File: src/rtl/stream_mux_rr.sv
// rtl/stream_mux_rr.sv - N-channel stream mux with fixed or round-robin selection and a registered output stage
module stream_mux_rr #(
    parameter int WIDTH = 8,
    parameter int N     = 4,
    parameter int SELW  = 2
) (
    input  logic                 clk,
    input  logic                 rst_n,
    input  logic [N*WIDTH-1:0]   in_data,
    input  logic [N-1:0]         in_valid,
    output logic [N-1:0]         in_ready,
    input  logic                 mode,
    input  logic [SELW-1:0]      sel,
    output logic [WIDTH-1:0]     out_data,
    output logic [SELW-1:0]      out_ch,
    output logic                 out_valid,
    input  logic                 out_ready
);

    logic [WIDTH-1:0] r_out_data;
    logic [SELW-1:0]  r_out_ch;
    logic             r_out_valid;
    logic [SELW-1:0]  r_last;

    logic             w_load;
    logic [N-1:0]     w_grant;
    logic [N-1:0]     w_ready;
    logic [SELW-1:0]  w_idx;
    logic             w_xfer;
    logic [WIDTH-1:0] w_sel_data;

    assign w_load = !r_out_valid | out_ready;

    // Fixed mode grants on select alone so in_ready stays independent of in_valid there.
    always_comb begin
        logic found;
        int   k;
        w_grant = '0;
        w_idx   = '0;
        found   = 1'b0;
        k       = 0;
        if (!mode) begin
            if (int'(sel) < N) begin
                w_idx        = sel;
                w_grant[sel] = w_load;
            end
        end else begin
            for (int i = 1; i <= N; i++) begin
                k = (int'(r_last) + i) % N;
                if (!found && in_valid[k]) begin
                    found      = 1'b1;
                    w_idx      = SELW'(k);
                    w_grant[k] = w_load;
                end
            end
        end
    end

    assign w_ready    = w_grant & {N{rst_n}};
    assign w_xfer     = |(w_ready & in_valid);
    assign w_sel_data = in_data[w_idx*WIDTH +: WIDTH];

    always_ff @(posedge clk or negedge rst_n) begin
        if (!rst_n) begin
            r_out_data  <= '0;
            r_out_ch    <= '0;
            r_out_valid <= 1'b0;
            r_last      <= SELW'(N - 1);
        end else if (w_xfer) begin
            r_out_data  <= w_sel_data;
            r_out_ch    <= w_idx;
            r_out_valid <= 1'b1;
            if (mode) begin
                r_last <= w_idx;
            end
        end else if (w_load) begin
            r_out_valid <= r_out_valid & !out_ready;
        end
    end

    assign in_ready  = w_ready;
    assign out_data  = r_out_data;
    assign out_ch    = r_out_ch;
    assign out_valid = r_out_valid;

endmodule
File: config.mk
export PLATFORM = asap7
export DESIGN_NAME = stream_mux_rr
export DESIGN_NICKNAME = d
export VERILOG_FILES = /design/src/rtl/stream_mux_rr.sv
export SDC_FILE = /design/constraint.sdc
export NUM_CORES = 1
export LEC_CHECK = 0
export BUFFER_PORTS_ARGS = -buffer_cell BUFx2_ASAP7_75t_R
export CORE_MARGIN = 3
export CORE_UTILIZATION = 50
export CORNER = BC
export DETAILED_ROUTE_END_ITERATION = 8
export PLACE_DENSITY = 0.87
export RECOVER_POWER = 50
export SLEW_MARGIN = 20
export SYNTH_ARGS = -nofsm -noshare
export SYNTH_HDL_FRONTEND = slang
export SYNTH_SLANG_ARGS = --single-unit
File: constraint.sdc
# times in ps, capacitances in fF
create_clock -name clk -period 610 [get_ports clk]
set_input_delay 122 -clock clk [delete_from_list [all_inputs] [get_ports clk]]
set_output_delay 122 -clock clk [all_outputs]
set_load 1 [all_outputs]
==> reports/metrics.cfg, run 1 <==
[run_status]
status=completed

[route]
wirelength_m2_um=179
dr_wl_m3_um=249
drt_wl_total_um=605
antenna_left=0
vias_per_cell=7.07
dr_wl_m4_um=106
firstDrtPassIters=4
drcViolationCount=0
vias=1965
routedWlPerCell_um=2.18
first_iter_violations=35

[synthesis]
synth_largest_area_cell=DFFASRHQNx1
synth_top_area_share=0.210
synth_commonest_cells=INVx1 (23), OA211x2 (18), AO211x2 (16), AO21x1 (14), DFFASRHQNx1 (13)
synth-async-reset-ratio=1.00
ys_top_cells_by_area=DFFASRHQNx1 (21%), AO211x2 (16%), OA211x2 (8.9%), AO31x2 (8.0%), AO21x1 (5.2%)
synthFlopType=DFFASRHQNx1
yosysMostFrequentCell=INVx1
syn_inst=177
synth.distinct_cells=30
netlist_area_um2=23.5
syn_area_per_cell_um2=0.133
seq_area_frac_synth=0.210
ys_ff_latch=13
yosysWarnings=1

[worst_hold_path]
holdCritStartpoint=out_ch[1]$_DFFE_PN0P_
min_path_type=register to register

[critical_path]
max_stage_delay_ps=36
slowest_stage=AO21x1
crit_fanout=12
worst_setup_path_end_kind=output pin
crit_path_start_kind=primary input
path_cells=BUFx2, AND2x2, AOI22x1, OR5x1, AND2x2, AO21x1, OAI21x1, BUFx2
crit_type=primary input to output pin
arrival_ps=292
r2r_slack_ps=278
r2r-start=r_last[0]$_DFFE_PN1P_
startpoint=in_valid[1]
worstPathRequired_ps=488

[final_layout]
n_antenna_cell=0
final_nets=273
drive_gt1_frac=0.491
fin_area_um2=28.0
fin_cells=278
area_delta_synth_final_pct=19.3

[floorplanning]
core_area_um2=44.1
dieHeight_um=12.8
die-area_um2=165
core.rowCount=24
initial_core_util=0.532
fp.dieW_um=12.8
io_pins=57

[clock_network]
cts_htree_levels=1
cts_setup_buffers=0
clock_latency_ps=31
ctsHoldBuffers=0
clockBufferDepth=2
cts_buffers=3
cts_tree=done
ctsResizeCount=0
cts_root_buffer=BUFx2
cts_sinks=13
clk_pin_slew_worst_paths_ps=17

[power_and_ir_drop]
power_density_nw_per_um2=9040
peakVddDrop_mv=2.01
p_leak_nw=13.0

[grt]
overflow=0
grt.total_usage=0.0426
grt_max_degree=19
grt_pass1_wl_um=898
grt_pass1_vias=1740

[timing]
hold_viol_final=0
post-route-worst-setup-slack_ps=196
setup_viol_count_final=0
fin_crit_ps=414
worst_slew_pin_slew_ps=116
timing.setup.tns_ps=0
slew_headroom=0.637
hold_slack_ps=49.5
fmax_mhz=2420
maxSlewViolCount=0
skew_ps=1.64
period_share=0.679
rsz0062_at_grt=false

[placed_design]
dpl.cell_count=274
placed_cell_area_um2=27.7
gp_congestion=0.501
place_ws_ps=196
dp_hpwl_um=506
portBuffers=56

[job]
drv_cap=0

[routing by layer]
layer	share of wire	vias up	GRT usage
M5	0.11	4	0.0330
M7	0	-	0
M6	0	0	0
M4	0.18	40	0.0272
M3	0.41	174	0.0707
M1	-	754	-
M2	0.30	993	0.0812
[layout make-up]
cell class | instances | area (um2)
Fill cell | 252 | 16.1
Multi-Input combinational cell | 121 | 15.7
Sequential cell | 13 | 4.93
Timing Repair Buffer | 56 | 4.08
Tap cell | 48 | 1.40
Inverter | 23 | 1.01
Tie cell | 13 | 0.569
Clock buffer | 4 | 0.292
[worst paths after layout]
kind | end | cells after the start
max reg2reg | out_data[6]$_DFFE_PN0P_ | 7
min reg2reg | out_ch[1]$_DFFE_PN0P_ | 2
max in group asynchronous | r_last[0]$_DFFE_PN1P_ | 1
min in group asynchronous | out_data[0]$_DFFE_PN0P_ | 1
max | in_ready[2] | 8
min | out_ch[1]$_DFFE_PN0P_ | 2
[where the power goes]
group	internal, W	switching [W]	leakage (nW)
combinational	0.0000826	0.0000824	11.4
sequential	0.0000538	0.0000150	1.50
clock	0.00000872	0.0000105	0.174
total	0.000145	0.000108	13.0
[registers in the layout (all words and copies together), names as in the netlist]
signal and flops:
out_valid 1, out_data 8, out_ch 2, r_last 2
[cell families after synthesis]
group,count (synthesis),share of synthesized area
AO/OA/AOI/OAI,76,0.488
AND/OR/NAND/NOR,45,0.181
buffers and inverters,42,0.119
flip-flops,13,0.210
other,1,0.00186
[through the flow]
step | power, W | util
global placement | 0.000234 | 0.628
detailed placement | 0.000236 | 0.628
floorplan | 0.000215 | -
global route | 0.000263 | 0.635
finish | 0.000253 | 0.635
CTS | 0.000254 | 0.635
[critical path, delay by kind of cell]
family,cells,cell delay (ps)
AO/OA/AOI/OAI,3,57
buffers and inverters,2,39
AND/OR/NAND/NOR,3,71
[layout by cell type, fill, tap and decap left out, types with 2 or more instances in the layout]
master       instances
AO21x1              14
NAND2x1              8
AND3x1               3
OR2x2                2
TIEHIx1             13
OR3x1                7
AO211x2             16
OA211x2             18
AND4x1              10
INVx1               23
NOR2x1               6
OR5x1                2
DFFASRHQNx1         13
BUFx2               60
AO32x1               3
AOI21x1              3
AO31x2               8
AND2x2               4
OA21x2               5
OAI21x1              3
AOI22x1              3
No activity file was read; power rests on OpenSTA's default activity.
==> inputs of run 2 (changes only) <==
--- a/config.mk
+++ b/config.mk
@@ -7,7 +7,7 @@
 export LEC_CHECK = 0
 export BUFFER_PORTS_ARGS = -buffer_cell BUFx2_ASAP7_75t_R
 export CORE_MARGIN = 3
-export CORE_UTILIZATION = 50
+export CORE_UTILIZATION = 48
 export CORNER = BC
 export DETAILED_ROUTE_END_ITERATION = 8
 export PLACE_DENSITY = 0.87
==> constraint.sdc (replaced) <==
# times in ps, capacitances in fF
create_clock -name clk -period 345 [get_ports clk]
set_input_delay 69 -clock clk [delete_from_list [all_inputs] [get_ports clk]]
set_output_delay 69 -clock clk [all_outputs]
set_load 1 [all_outputs]
==> run 2 against run 1 <==
Non-clock buffer count grew 4. Design area is 1.5% higher. Via count down 0.51%. Critical path type is now register to output pin. Count of clock-buffer cells in the layout is the same. Sequential power grew 78%. Clock skew is 0.85 ps higher. Die area up 2.2%. Power rose by 80%. Routed wire length rose by 3.3%.
==> reports/metrics.cfg, run 2 (same netlist as run 1, synthesis figures left out) <==
[route]
firstDrtPassIters=4  ; unchanged
antenna_left=0  ; unchanged
first_iter_violations=33  ; was 35
wirelength_m2_um=188  ; was 179 um
vias_per_cell=6.88  ; was 7.07
dr_wl_m4_um=82  ; was 106 um
routedWlPerCell_um=2.20  ; was 2.18 um
vias=1955  ; was 1965
drt_wl_total_um=625  ; was 605 um
drcViolationCount=0  ; unchanged
dr_wl_m3_um=275  ; was 249 um
top_layer_used=M5

[final_layout]
n_antenna_cell=0  ; unchanged
fill_cells=255  ; was 252
fin_cells=284  ; was 278
final_nets=277  ; was 273
largest_reg_flops=8  ; unchanged
multiInputGateArea_um2=15.7  ; unchanged
drive_gt1_frac=0.500  ; was 0.491
seq_area_um2=4.93  ; unchanged
mostFrequentLayoutCell=BUFx2  ; unchanged
area_delta_synth_final_pct=21.0  ; was 19.3%
mostFrequentLayoutCells=BUFx2 (60), INVx1 (23), OA211x2 (18)  ; unchanged

[clock_network]
clk_pin_slew_worst_paths_ps=17  ; about the same
ctsResizeCount=0  ; unchanged
cts_htree_levels=1  ; unchanged
cts_buffers=3  ; unchanged
cts_sinks=13  ; unchanged
cts_root_buffer=BUFx2  ; unchanged
clockBufferDepth=2  ; unchanged
clock_latency_ps=30  ; was 31 ps
cts_tree=done  ; unchanged
ctsHoldBuffers=0  ; unchanged
cts_setup_buffers=0  ; unchanged

[timing]
period_share=0.919
maxSlewViolCount=0  ; unchanged
fin_crit_ps=317
rsz0062_at_grt=false  ; unchanged
slew_headroom=0.652  ; was 0.637
setup_viol_count_final=0  ; unchanged
post-route-worst-setup-slack_ps=27.9  ; was 196 ps
skew_ps=2.49  ; was 1.64 ps
hold_slack_ps=41.6  ; was 49.5 ps
timing.setup.tns_ps=0  ; unchanged
worst_slew_pin_slew_ps=111  ; was 116 ps
fmax_mhz=3150
hold_viol_final=0  ; unchanged

[placed_design]
dpl.cell_count=280  ; was 274
dp_hpwl_um=535  ; was 506 um
portBuffers=56  ; unchanged
gp_congestion=0.535  ; was 0.501
place_ws_ps=45.2  ; was 196 ps

[critical_path]
arrival_ps=248  ; was 292 ps
r2r-start=r_last[0]$_DFFE_PN1P_  ; unchanged
r2r_slack_ps=50  ; was 278 ps
critPathTopFamily=flip-flops  ; was simple AND/OR/NAND/NOR gates
critical_path.most_common_cell=AO21x1
slowest_stage=DFFASRHQNx1  ; was AO21x1
max_stage_delay_ps=78  ; was 36 ps
crit_path_start_kind=register  ; was primary input
reg2reg_depth=6  ; was 7
worst_setup_path_end_kind=output pin  ; unchanged
r2r_end=out_data[1]$_DFFE_PN0P_  ; was out_data[6]$_DFFE_PN0P_
crit_buf_inv=2  ; unchanged
path_cells=INVx1, OR3x1, AO21x1, AO21x1, AO21x1, OAI21x1, BUFx2  ; was BUFx2, AND2x2, AOI22x1, OR5x1, AND2x2, AO21x1, OAI21x1, BUFx2
crit_type=register to output pin  ; was primary input to output pin
worstPathRequired_ps=276  ; was 488 ps
crit_fanout=15  ; was 12

[floorplanning]
fp.dieW_um=13.0  ; was 12.8 um
io_pins=57  ; unchanged
die-area_um2=169  ; was 165 um2
core.rowCount=25  ; was 24
dieHeight_um=13.0  ; was 12.8 um
initial_core_util=0.499  ; was 0.532
core_area_um2=47.0  ; was 44.1 um2

[power_and_ir_drop]
p_leak_nw=13.4  ; was 13.0 nW
power_density_nw_per_um2=16000  ; was 9040 nW/um2
p_total_w=0.000455  ; was 0.000253 W
peakVddDrop_mv=2.92  ; was 2.01 mV

[grt]
grt_max_degree=18  ; was 19
grt.total_usage=0.0432  ; was 0.0426
overflow=0  ; unchanged
grt_pass1_wl_um=942  ; was 898 um
grt_pass1_vias=1831  ; was 1740

[worst_hold_path]
min_path_type=primary input to asynchronous set/reset pin  ; was register to register

[job]
drv_cap=0  ; unchanged

[run_status]
status=completed  ; unchanged

[run 2: worst max path at each step]
| stage | start | end | cells past startpoint |
|---|---|---|---|
| finish | r_last[0]$_DFFE_PN1P_ | in_ready[2] | 7 |
| floorplan | in_valid[3] | in_ready[2] | 8 |
| global placement | in_valid[1] | out_data[5]$_DFFE_PN0P_ | 7 |
| CTS | r_last[0]$_DFFE_PN1P_ | in_ready[2] | 7 |
| global route | r_last[0]$_DFFE_PN1P_ | in_ready[2] | 7 |
| detailed placement | in_valid[1] | out_data[1]$_DFFE_PN0P_ | 7 |
[run 2: layer usage]
layer,track usage,up-vias
M7,0,-
M6,0,0
M5,0.0312,0
M4,0.0195,51
M3,0.0817,136
M2,0.0803,1006
M1,-,762
[run 2: area by class of cell]
type                            count  share of cell area
Inverter                           23              0.0354
Sequential cell                    13               0.174
Clock buffer                        4              0.0103
Multi-Input combinational cell    121               0.553
Timing Repair Buffer               60               0.156
Tap cell                           50              0.0514
Tie cell                           13              0.0200
[run 2: where the power goes]
part           switching (W)  internal, W
logic               0.000148     0.000151
registers          0.0000272    0.0000951
clock network      0.0000174    0.0000154
total               0.000193     0.000262
[run 2: worst register-to-register path, stage delays in order (launching register included)]
cell and delay [ps]:
DFFASRHQNx1 78, AND2x2 31, AND5x1 32, OAI21x1 13, AO21x1 35, NAND3x1 60
AO31x2 32
[run 2: per-stage QoR]
stage          cell area [um2]  utilization
2_1_floorplan             24.0            -
3_3_place_gp              28.1        0.598
3_5_place_dp              28.1        0.598
4_1_cts                   28.4        0.604
5_1_grt                   28.4        0.604
6_report                  28.4        0.604
==> inputs of run 3 (changes only) <==
--- a/config.mk
+++ b/config.mk
@@ -5,9 +5,9 @@
 export SDC_FILE = /design/constraint.sdc
 export NUM_CORES = 1
 export LEC_CHECK = 0
-export BUFFER_PORTS_ARGS = -buffer_cell BUFx2_ASAP7_75t_R
+export BUFFER_PORTS_ARGS = -buffer_cell BUFx4_ASAP7_75t_R
 export CORE_MARGIN = 3
-export CORE_UTILIZATION = 48
+export CORE_UTILIZATION = 50
 export CORNER = BC
 export DETAILED_ROUTE_END_ITERATION = 8
 export PLACE_DENSITY = 0.87
==> constraint.sdc (replaced) <==
# times in ps, capacitances in fF
create_clock -name clk -period 321 [get_ports clk]
set_input_delay 64.2 -clock clk [delete_from_list [all_inputs] [get_ports clk]]
set_output_delay 64.2 -clock clk [all_outputs]
set_load 1 [all_outputs]
==> run 3 against run 2 <==
Count of clock-buffer cells in the layout did not move. Register-to-register slack is essentially flat. Design area increased by 6.4%. Clock power up 12%. Final cell count increased by 0.35%. Hold slack lost 5.3 ps.
==> reports/metrics.cfg, run 3 (same netlist as run 1, synthesis figures left out) <==
[critical_path]
max_stage_delay_ps=75  ; was 78 ps
reg2reg_depth=9  ; was 6
crit_path_start_kind=register  ; unchanged
critPathTopFamily=flip-flops  ; unchanged
startpoint=r_last[1]$_DFFE_PN1P_  ; was r_last[0]$_DFFE_PN1P_
crit_fanout=14  ; was 15
critical_path.most_common_cell=AO21x1  ; unchanged
crit_type=register to output pin  ; unchanged
r2r_slack_ps=51  ; was 50 ps
slowest_stage=DFFASRHQNx1  ; unchanged
crit_buf_inv=2  ; unchanged
worstPathRequired_ps=257  ; was 276 ps
path_cells=INVx1, OR3x1, AO21x1, AO21x1, AO21x1, OAI21x1, BUFx4  ; was INVx1, OR3x1, AO21x1, AO21x1, AO21x1, OAI21x1, BUFx2
arrival_ps=243  ; was 248 ps
worst_setup_path_end_kind=output pin  ; unchanged
r2r-start=r_last[0]$_DFFE_PN1P_  ; unchanged
r2r_end=r_last[0]$_DFFE_PN1P_  ; was out_data[1]$_DFFE_PN0P_

[grt]
overflow=0  ; unchanged
grt.total_usage=0.0451  ; was 0.0432
grt_pass1_vias=1892  ; was 1831
grt_pass1_wl_um=957  ; was 942 um
grt_max_degree=18  ; unchanged

[placed_design]
place_ws_ps=41.3  ; was 45.2 ps
gp_congestion=0.500  ; was 0.535
dpl.cell_count=281  ; was 280
portBuffers=56  ; unchanged
dp_hpwl_um=537  ; was 535 um

[final_layout]
largest_reg_flops=8  ; unchanged
drive_gt1_frac=0.506  ; was 0.500
mostFrequentLayoutCells=BUFx4 (55), INVx1 (23), OA211x2 (18)  ; was BUFx2 (60), INVx1 (23), OA211x2 (18)
fin_cells=285  ; was 284
n_antenna_cell=0  ; unchanged
final_nets=280  ; was 277
mostFrequentLayoutCell=BUFx4  ; was BUFx2
area_delta_synth_final_pct=28.7  ; was 21.0%

[clock_network]
cts_buffers=3  ; unchanged
clockBufferDepth=2  ; unchanged
ctsHoldBuffers=0  ; unchanged
cts_setup_buffers=0  ; unchanged
clock_latency_ps=31  ; was 30 ps
ctsResizeCount=0  ; unchanged
cts_tree=done  ; unchanged
cts_htree_levels=1  ; unchanged
cts_sinks=13  ; unchanged
clk_pin_slew_worst_paths_ps=18  ; was 17 ps
cts_root_buffer=BUFx2  ; unchanged

[timing]
worst_slew_pin_slew_ps=78.1  ; was 111 ps
fin_crit_ps=307
skew_ps=1.86  ; was 2.49 ps
timing.setup.tns_ps=0  ; unchanged
rsz0062_at_grt=false  ; unchanged
maxSlewViolCount=0  ; unchanged
period_share=0.956
slew_headroom=0.756  ; was 0.652
fmax_mhz=3260
hold_viol_final=0  ; unchanged
setup_viol_count_final=0  ; unchanged
hold_slack_ps=36.4  ; was 41.6 ps
post-route-worst-setup-slack_ps=14.2  ; was 27.9 ps

[floorplanning]
core.rowCount=24  ; was 25
dieHeight_um=12.8  ; was 13.0 um
die-area_um2=165  ; was 169 um2
initial_core_util=0.532  ; was 0.499
io_pins=57  ; unchanged
fp.dieW_um=12.8  ; was 13.0 um
core_area_um2=44.1  ; was 47.0 um2

[run_status]
status=completed  ; unchanged

[route]
first_iter_violations=29  ; was 33
vias_per_cell=7.02  ; was 6.88
dr_wl_m3_um=257  ; was 275 um
firstDrtPassIters=3  ; was 4
dr_wl_m4_um=104  ; was 82 um
drt_wl_total_um=634  ; was 625 um
antenna_left=0  ; unchanged
wirelength_m2_um=187  ; was 188 um
vias=2001  ; was 1955
drcViolationCount=0  ; unchanged
routedWlPerCell_um=2.22  ; was 2.20 um

[power_and_ir_drop]
power_density_nw_per_um2=17300  ; was 16000 nW/um2
p_leak_nw=15.4  ; was 13.4 nW
peakVddDrop_mv=3.72  ; was 2.92 mV

[job]
drv_cap=0  ; unchanged

[worst_hold_path]
min_path_type=primary input to asynchronous set/reset pin  ; unchanged

run 3: worst max path at each step:
| stage | to | slack [ps] | cells after the start |
|---|---|---|---|
| detailed placement | out_data[0]$_DFFE_PN0P_ | 41 | 9 |
| global placement | out_data[4]$_DFFE_PN0P_ | 44 | 9 |
| floorplan | in_ready[2] | 57 | 8 |
| finish | in_ready[2] | 14 | 7 |
| global route | in_ready[2] | 9 | 7 |
| CTS | in_ready[2] | 17 | 7 |
run 3: where the power goes:
group / leakage (nW) / internal, W / switching (W)
Clock: 0.174 / 0.0000166 / 0.0000200
Sequential: 1.50 / 0.000102 / 0.0000244
Combinational: 13.8 / 0.000192 / 0.000166
Total: 15.4 / 0.000311 / 0.000210
run 3: layout make-up:
class | instances | area (um2)
repair buffers | 63 | 6.30
clock buffers | 4 | 0.292
multi-input cells | 121 | 15.7
inverters | 23 | 1.01
well taps | 48 | 1.40
tie cells | 13 | 0.569
flip-flops and latches | 13 | 4.93
fillers | 232 | 13.9
run 3: per-stage QoR:
step | utilization | cell area (um2) | power [W]
after global placement | 0.679 | 29.9 | 0.000484
after global routing | 0.685 | 30.2 | 0.000541
after detailed placement | 0.679 | 29.9 | 0.000488
after floorplan | - | 24.0 | 0.000408
after CTS | 0.686 | 30.2 | 0.000524
final | 0.685 | 30.2 | 0.000521
run 3: layer usage:
metal / global-route usage / share of wire / up-vias
M1: - / - / 768
M6: 0 / 0 / 0
M4: 0.0252 / 0.16 / 50
M2: 0.0867 / 0.29 / 1020
M5: 0.0379 / 0.13 / 0
M7: 0 / 0 / -
M3: 0.0749 / 0.41 / 163
